--- src/rtl/key_debounce.sv ---
// key_debounce: front-end conditioning for the two board push-buttons.
// Synchronises the raw active-low keys into sys_clk and rejects contact
// bounce with a per-key stability counter and FSM. It then presents clean
// levels plus single-cycle press/release strobes. keys_clean keeps the
// active-low encoding of keys, so 2'b11 means no key pressed.
module key_debounce #(
  parameter int DEBOUNCE_CYCLES = 1_000_000,
  parameter int CNT_W           = 20
) (
  input  logic       sys_clk,
  input  logic       sys_rst,
  input  logic [1:0] keys,
  output logic [1:0] keys_clean,
  output logic [1:0] key_press,
  output logic [1:0] key_release
);

  typedef enum logic [1:0] {
    ST_RELEASED,
    ST_PRESS_WAIT,
    ST_PRESSED,
    ST_RELEASE_WAIT
  } state_t;

  // Acceptance happens on the edge at which the counter already holds
  // DEBOUNCE_CYCLES-1. Combined with the entry edge, the new level is
  // therefore seen for DEBOUNCE_CYCLES consecutive cycles.
  localparam logic [CNT_W-1:0] CNT_LAST = CNT_W'(DEBOUNCE_CYCLES - 1);
  localparam logic [CNT_W-1:0] CNT_ONE  = CNT_W'(1);

  logic [1:0]       sync1;
  logic [1:0]       sync2;
  state_t           state [2];
  logic [CNT_W-1:0] cnt   [2];

  // Two-flop synchroniser. It resets to the released level so reset never looks like a press.
  always_ff @(posedge sys_clk) begin
    if (sys_rst) begin
      sync1 <= 2'b11;
      sync2 <= 2'b11;
    end else begin
      // NOTE: non-blocking, so sync2 takes the previous sync1 and the two flops form a real chain.
      sync1 <= keys;
      sync2 <= sync1;
    end
  end

  // Independent debounce FSM per key, with registered clean level and strobes.
  always_ff @(posedge sys_clk) begin
    if (sys_rst) begin
      for (int k = 0; k < 2; k++) begin
        state[k] <= ST_RELEASED;
        cnt[k]   <= '0;
      end
      keys_clean  <= 2'b11;
      key_press   <= 2'b00;
      key_release <= 2'b00;
    end else begin
      // NOTE: strobes default low here. The later per-key assignment in this block wins,
      // so each strobe is high for exactly the one accepting cycle.
      key_press   <= 2'b00;
      key_release <= 2'b00;
      for (int k = 0; k < 2; k++) begin
        case (state[k])
          ST_RELEASED: begin
            if (!sync2[k]) begin
              state[k] <= ST_PRESS_WAIT;
              cnt[k]   <= CNT_ONE;
            end else begin
              cnt[k]   <= '0;
            end
          end
          ST_PRESS_WAIT: begin
            if (sync2[k]) begin
              // Bounce back high: drop the candidate press silently.
              state[k] <= ST_RELEASED;
              cnt[k]   <= '0;
            end else if (cnt[k] == CNT_LAST) begin
              state[k]      <= ST_PRESSED;
              keys_clean[k] <= 1'b0;
              key_press[k]  <= 1'b1;
              cnt[k]        <= '0;
            end else begin
              cnt[k]   <= cnt[k] + CNT_ONE;
            end
          end
          ST_PRESSED: begin
            if (sync2[k]) begin
              state[k] <= ST_RELEASE_WAIT;
              cnt[k]   <= CNT_ONE;
            end else begin
              cnt[k]   <= '0;
            end
          end
          ST_RELEASE_WAIT: begin
            if (!sync2[k]) begin
              // Bounce back low: drop the candidate release silently.
              state[k] <= ST_PRESSED;
              cnt[k]   <= '0;
            end else if (cnt[k] == CNT_LAST) begin
              state[k]       <= ST_RELEASED;
              keys_clean[k]  <= 1'b1;
              key_release[k] <= 1'b1;
              cnt[k]         <= '0;
            end else begin
              cnt[k]   <= cnt[k] + CNT_ONE;
            end
          end
          default: begin
            state[k] <= ST_RELEASED;
            cnt[k]   <= '0;
          end
        endcase
      end
    end
  end

endmodule
--- config.mk ---
export PLATFORM = ihp-sg13g2
export DESIGN_NAME = key_debounce
export DESIGN_NICKNAME = d
export VERILOG_FILES = /design/src/rtl/key_debounce.sv
export SDC_FILE = /design/constraint.sdc
export NUM_CORES = 1
export LEC_CHECK = 0
export ABC_AREA = 0
export BUFFER_PORTS_ARGS = -buffer_cell sg13g2_buf_4
export CORE_MARGIN = 18
export CORE_UTILIZATION = 54
export DETAILED_ROUTE_END_ITERATION = 12
export PLACE_DENSITY = 0.77
export SYNTH_ARGS = -nofsm -noshare
export SYNTH_HDL_FRONTEND = slang
export SYNTH_SLANG_ARGS = --single-unit
export TNS_END_PERCENT = 1
--- constraint.sdc ---
create_clock -name sys_clk -period 1.1 [get_ports sys_clk]
set_input_delay 0.055 -clock sys_clk [delete_from_list [all_inputs] [get_ports sys_clk]]
set_output_delay 0.055 -clock sys_clk [all_outputs]
set_load 0.01 [all_outputs]
==> results.txt, run 1 <==
Ys flop type: dfrbpq_1
Synth-to-layout area growth: 26.63%
Synthesized instance count: 249
Highest clock rate: 0.8601 GHz
Unrepaired setup endpoints after global routing: true
GPL Wtd Cong: 0.4454
CTS H-Tree Depth: 3
Relative slew slack: 91.47%
Starting Density: 55.85%
Hold Path Sink: state[1][0]
LEAKAGE: 0.1810 uW
Root buf cell: buf_4
Crit start category: register
Peak VDD IR: 0.004781 V
Layout Nets: 385
Fillers: 396
Metal4 WL: 139 um
First-pass GRT wire length: 11,180 um
All-layer global routing usage: 6.110%
Antenna viol nets, final: 0
Drt first pass iters: 4
Total wire length: 6847 um
Status: finished, violations left
Clk sinks: 54
Die ar.: 16,700 sq um
Post-layout minimum cycle time: 1.163 ns
Post-synth cell types: 29
DRC: 0
Number of global-route vias before repair: 1,956
Endpoints failing hold: 0
Clock Tree Buf Depth: 2
N_taps: 0
Register area share after synthesis: 56.36%
Initial antenna violation count: 0
Layout Utilization: 70.73%
Post-synth top area cell: dfrbpq_1
Worst EP arrival: 1.27 ns
RR Startpoint: cnt[0][3]
Clock Skews: 0.007413 ns
Grt ovf: 0
Antenna diodes: 0
1st-iter DRT viols: 68
Core box area: 8404 sq um
Post-DP HPWL: 5127 um
Worst Hold Path Cells: 3
IO buf count: 9
PD cells: 589.2 nW/um^2
TritonCTS Buffers: 9
TNS Setup: -0.6566 ns
Vias: 1,881
Synthesized area: 4694 sq um
Crit Reg-Reg Endpoint: cnt[0][15]
Actual slew at the worst max-slew pin: 0.2139 ns
Setup violators final: 20
Worst Hold Launch: sys_rst
Commonest non-fill, non-tap cell in the layout: tiehi
Yosys top cell area share: 56.36%
Die Y: 129.2 um
Yosys warns: 1
Worst setup EP type: register
WL Metal2: 4072 um
CTS tree: done
Mapped Avg Cell Area: 18.85 sq um
Flop-to-flop setup slack: -0.06 ns
Later-pin clock latency in the skew report: 0.23 ns
Failing checks: negative setup slack
Setup ws final: -0.06263 ns
Period utilization: 105.7%
IO Pins: 10
Die Wd: 129.2 um
Largest net degree at the start of global routing: 9
Vias/cell: 4.873
CP Data Required Time: 1.21 ns
Worst r2r path cells: 8
Yosys reg bits: 54
Layout cell share with drive strength beyond 1: 15.28%
Clock slew at reported path FFs: 0.05 ns
Fin. max-slew vios: 0
Hold Crit Class: in2reg
WL Metal3: 2634 um
Synth area leaders: dfrbpq_1, xor2_1, nor2_1, xnor2_1, nand3_1
Routed wire per std cell: 17.74 um
Max-fanout violation count: 0
CP Max Fanout: 4
Row cnt: 24
Commonest non-fill, non-tap cells in the layout: tiehi, buf_1, dfrbpq_1
WS Path Type: reg2reg
Max-Cap Viols: 0
Top sig layer: Metal4
==> worst max-delay path, cell delays in order, from the launching register on <==
cell and delay, ns:
dfrbpq_1 0.19, nand4_1 0.11, buf_2 0.11, buf_4 0.08, nor4_2 0.17, buf_2 0.15, nand2_1 0.07, xor2_1 0.10
nor2_1 0.06
==> metrics by stage <==
step	cell area, sq um	instances	total power [uW]	hold WS, ns	worst slack, ns
6_report	5944	386	3502	0.04979	-0.06263
5_1_grt	5944	386	3602	0.04797	-0.1671
4_1_cts	5891	386	3525	0.03864	-0.06778
3_5_place_dp	5623	367	2752	0.2363	-0.1078
3_3_place_gp	5623	367	2751	0.2334	-0.04845
2_1_floorplan	5084	302	2729	0.1602	-0.09238
==> sequential cells by signal (all words and copies together) (netlist names) <==
signal       cells
cnt             40
state            4
key_press        2
key_release      2
keys_clean       2
sync1            2
sync2            2
==> worst max-delay path by stage <==
stage | cells past startpoint | startpoint | end
3_5_place_dp | 7 | cnt[0][0] | cnt[0][16]
6_report | 8 | cnt[0][3] | cnt[0][15]
4_1_cts | 6 | cnt[1][0] | cnt[1][17]
3_3_place_gp | 7 | cnt[0][0] | cnt[0][15]
2_1_floorplan | 6 | cnt[1][3] | cnt[1][17]
5_1_grt | 6 | cnt[1][0] | cnt[1][13]
==> synthesized netlist by cell type (2+ instances only) <==
cell	number
and2_1	7
and3_1	2
nand3b_1	2
mux2_1	4
a21o_1	4
xor2_1	26
nand3_1	14
nor3_1	5
nor2_1	40
xnor2_1	14
nand2b_1	9
nor2b_1	2
nor2_2	5
buf_2	3
or2_1	9
nand2_1	16
nor4_2	2
nor4_1	4
nand4_1	11
buf_8	3
dfrbpq_1	54
inv_1	6
==> repair_timing <==
item,4_1_cts,5_1_grt
resized for setup,9,9
hold buffers,2,0
pin swaps,16,10
endpoints found under the setup margin,34,38
setup buffers,1,0
hold endpoints to repair,2,0
==> layout make-up <==
cell class	count	area, sq um	area share (%)
clock inverter	2	10.89	0.1832
multi-input combinational	181	1974	33.21
clock buffer	14	166.9	2.808
sequential	54	2654	44.66
inverter	6	32.66	0.5495
tie	54	391.9	6.593
timing repair buffer	75	713.1	12.00
==> logic make-up after synthesis <==
group                  share of synthesized area, %
AND/OR/NAND/NOR                               25.36
flip-flops                                    56.36
XOR/XNOR                                      12.37
buffers and inverters                         2.938
AO/OA/AOI/OAI                                 1.276
multiplexers                                  1.546
other                                        0.1546
==> per-layer routing <==
metal | vias up | track usage [%]
Metal3 | 18 | 8.507
Metal5 | - | 0
Metal1 | 1082 | -
Metal2 | 781 | 16.96
Metal4 | 0 | 0
==> report_power, final <==
group | internal, uW | switching, uW
sequential | 2640 | 6.84
clock | 358 | 422
combinational | 32.5 | 41.0
total | 3030 | 469
(Power assumes the default switching activity.)
==> inputs of run 2 (changes only) <==
- ABC_CLOCK_PERIOD_IN_PS: not set -> 1100
- HOLD_SLACK_MARGIN: not set -> 0.06
==> run 2 against run 1 <==
The flow still finishes with violations (negative setup slack); setup slack improved by 0.0017 ns; global-route usage barely moved; critical path depth did not move; clock skew barely moved; final cell count rose by 0.26%; maximum frequency rose by 0.15%; critical path type unchanged.
==> results.txt, run 2 (same netlist as run 1, synthesis figures left out) <==
Status: finished, violations left
Failing checks: negative setup slack
Sequential Power Share: 75.6% (about the same)
Vias: 1,901 (+1.1%)
Commonest non-fill, non-tap cell in the layout: tiehi
Total wire length: 6848 um (about the same)
1st-iter DRT viols: 65 (-4.4%)
CP Data Required Time: 1.21 ns (about the same)
Crit path buf inv count: 3 (unchanged)
Root buf cell: buf_4
Max-Cap Viols: 0 (unchanged)
Power Total: 3502 uW (about the same)
Commonest non-fill, non-tap cells in the layout: tiehi, buf_1, dfrbpq_1
Antenna diodes: 0 (unchanged)
P_sw: 467.2 uW (-0.46%)
Synth-to-layout area growth: 26.98%
Footprint of the multi-input gates: 1974 sq um (unchanged)
Worst hold slack: 0.2862 ns (+0.2364 ns)
Largest register FFs: 40 (unchanged)
Largest net degree at the start of global routing: 9 (unchanged)
Pre-CTS setup slack: -0.1078 ns (unchanged)
Actual slew at the worst max-slew pin: 0.2117 ns (-0.002228 ns)
FF/Latch Area: 2654 sq um (unchanged)
Setup ws final: -0.06091 ns (+0.001716 ns)
Pint: 3035 uW (about the same)
CTS tree: done
Period utilization: 105.5% (-0.16 points)
N_taps: 0 (unchanged)
Top reg by flops: cnt
TritonCTS Buffers: 9 (unchanged)
Die Y: 129.2 um (unchanged)
Top cell family by delay on the critical path: simple AND/OR/NAND/NOR gates
Core box area: 8404 sq um (unchanged)
Worst EP arrival: 1.27 ns (about the same)
Layout cell share with drive strength beyond 1: 15.25% (-0.039 points)
WS Path Type: reg2reg
IO buf count: 9 (unchanged)
Post-route cell area: 5960 sq um (+0.27%)
Grt ovf: 0 (unchanged)
IO Pins: 10 (unchanged)
Post-layout minimum cycle time: 1.161 ns (-0.001716 ns)
Vias/cell: 4.912 (+0.80%)
Clock Skews: 0.007465 ns (+0.00005248 ns)
Endpoints failing hold: 0 (unchanged)
Peak VDD IR: 0.004770 V (-0.22%)
CP most frequent cell: buf_2
Drt first pass iters: 4 (unchanged)
Max-fanout violation count: 0 (unchanged)
Worst setup EP type: register
Number of global-route vias before repair: 1,962 (+0.31%)
GPL Wtd Cong: 0.4454 (unchanged)
Unrepaired setup endpoints after global routing: true
Layout Utilization: 70.92% (+0.19 points)
Layout Nets: 386 (+0.26%)
Post-DP HPWL: 5127 um (unchanged)
CP Max Fanout: 4 (unchanged)
Die Wd: 129.2 um (unchanged)
Combinational cell fraction of total power: 2.2% (about the same)
DRC: 0 (unchanged)
LEAKAGE: 0.1802 uW (-0.43%)
Setup violators final: 21 (+5.0%)
Worst path max stage delay: 0.19 ns (about the same)
Fillers: 395 (-0.25%)
Critical-path cell list: nand4_1 -> buf_2 -> buf_4 -> nor4_2 -> buf_2 -> nand2_1 -> xor2_1 -> nor2_1
Clk sinks: 54 (unchanged)
Clock Tree Buf Depth: 2 (unchanged)
DP Area: 5623 sq um (unchanged)
Largest regs: cnt: 40 flops, state: 4 flops
Starting Density: 55.85% (unchanged)
Row cnt: 24 (unchanged)
Clock share of power: 22.2% (about the same)
Slowest cell on crit path: dfrbpq_1
CTS H-Tree Depth: 3 (unchanged)
Routed wire per std cell: 17.70 um (-0.24%)
Switching Share: 13.34% (-0.060 points)
Crit start category: register
First-pass GRT wire length: 11,200 um (+0.20%)
Highest clock rate: 0.8614 GHz (+0.15%)
Antenna viol nets, final: 0 (unchanged)
All-layer global routing usage: 6.116% (+0.0062 points)
Die ar.: 16,700 sq um (unchanged)
PD cells: 587.6 nW/um^2 (-0.28%)
Clock slew at reported path FFs: 0.05 ns (about the same)
Fin. max-slew vios: 0 (unchanged)
Relative slew slack: 91.56% (about the same)
Later-pin clock latency in the skew report: 0.23 ns (about the same)
Initial antenna violation count: 0 (unchanged)
Hold Crit Class: reg2reg
run 2: cell types whose count changed in the layout (fill, tap and decap cells not counted):
cell           delta
dlygate4sd3_1     +1
run 2: final timing paths:
| check | slack (ns) | start | depth (start not counted) | endpoint |
|---|---|---|---|---|
| max reg2reg | -0.06 | cnt[0][3] | 8 | cnt[0][15] |
| max | -0.06 | cnt[0][3] | 8 | cnt[0][15] |
| min | 0.29 | sync1[0] | 1 | sync2[0] |
| min reg2reg | 0.29 | sync1[0] | 1 | sync2[0] |
run 2: timing repair:
item / 4_1_cts / 5_1_grt
hold buffers: 3 / 0
endpoints found under the setup margin: 34 / 38
gates cloned: 0 / 0
pin swaps: 16 / 10
setup buffers: 1 / 0
gates resized for setup: 9 / 9
hold endpoints to repair: 5 / 0
run 2: routing by layer:
layer | vias to the layer above | GRT usage [%] | routed length, um
Metal5 | - | 0 | 0
Metal3 | 28 | 8.529 | 2662
Metal4 | 0 | 0 | 162
Metal1 | 1084 | - | -
Metal2 | 789 | 16.96 | 4023
run 2: cell type report:
| cell class | count | share of cell area [%] |
|---|---|---|
| timing repair buffer | 76 | 12.24 |
| clock buffer | 14 | 2.801 |
| clock inverter | 2 | 0.1826 |
| sequential | 54 | 44.54 |
| inverter | 6 | 0.5479 |
| multi-input combinational | 181 | 33.12 |
| tie | 54 | 6.575 |
run 2: metrics by stage:
step | TNS (ns) | std cells
2_1_floorplan | -0.9950 | 302
3_3_place_gp | -0.3492 | 367
3_5_place_dp | -1.448 | 367
4_1_cts | -0.9129 | 387
5_1_grt | -3.099 | 387
6_report | -0.5853 | 387
run 2: worst reg2reg max path: cells and delay by family, from the launching register on:
kind	cells	stage delay, ns
simple gates	4	0.41
flops	1	0.19
buf+inv	3	0.35
xor+xnor	1	0.10
run 2: power groups by stage:
stage / clock network [uW] / registers, uW / logic, uW
3_3_place_gp: 0 / 2690 / 63.1
5_1_grt: 874 / 2650 / 85.3
4_1_cts: 808 / 2650 / 71.7
6_report: 778 / 2650 / 75.7
2_1_floorplan: 0 / 2690 / 40.5
3_5_place_dp: 0 / 2690 / 64.1
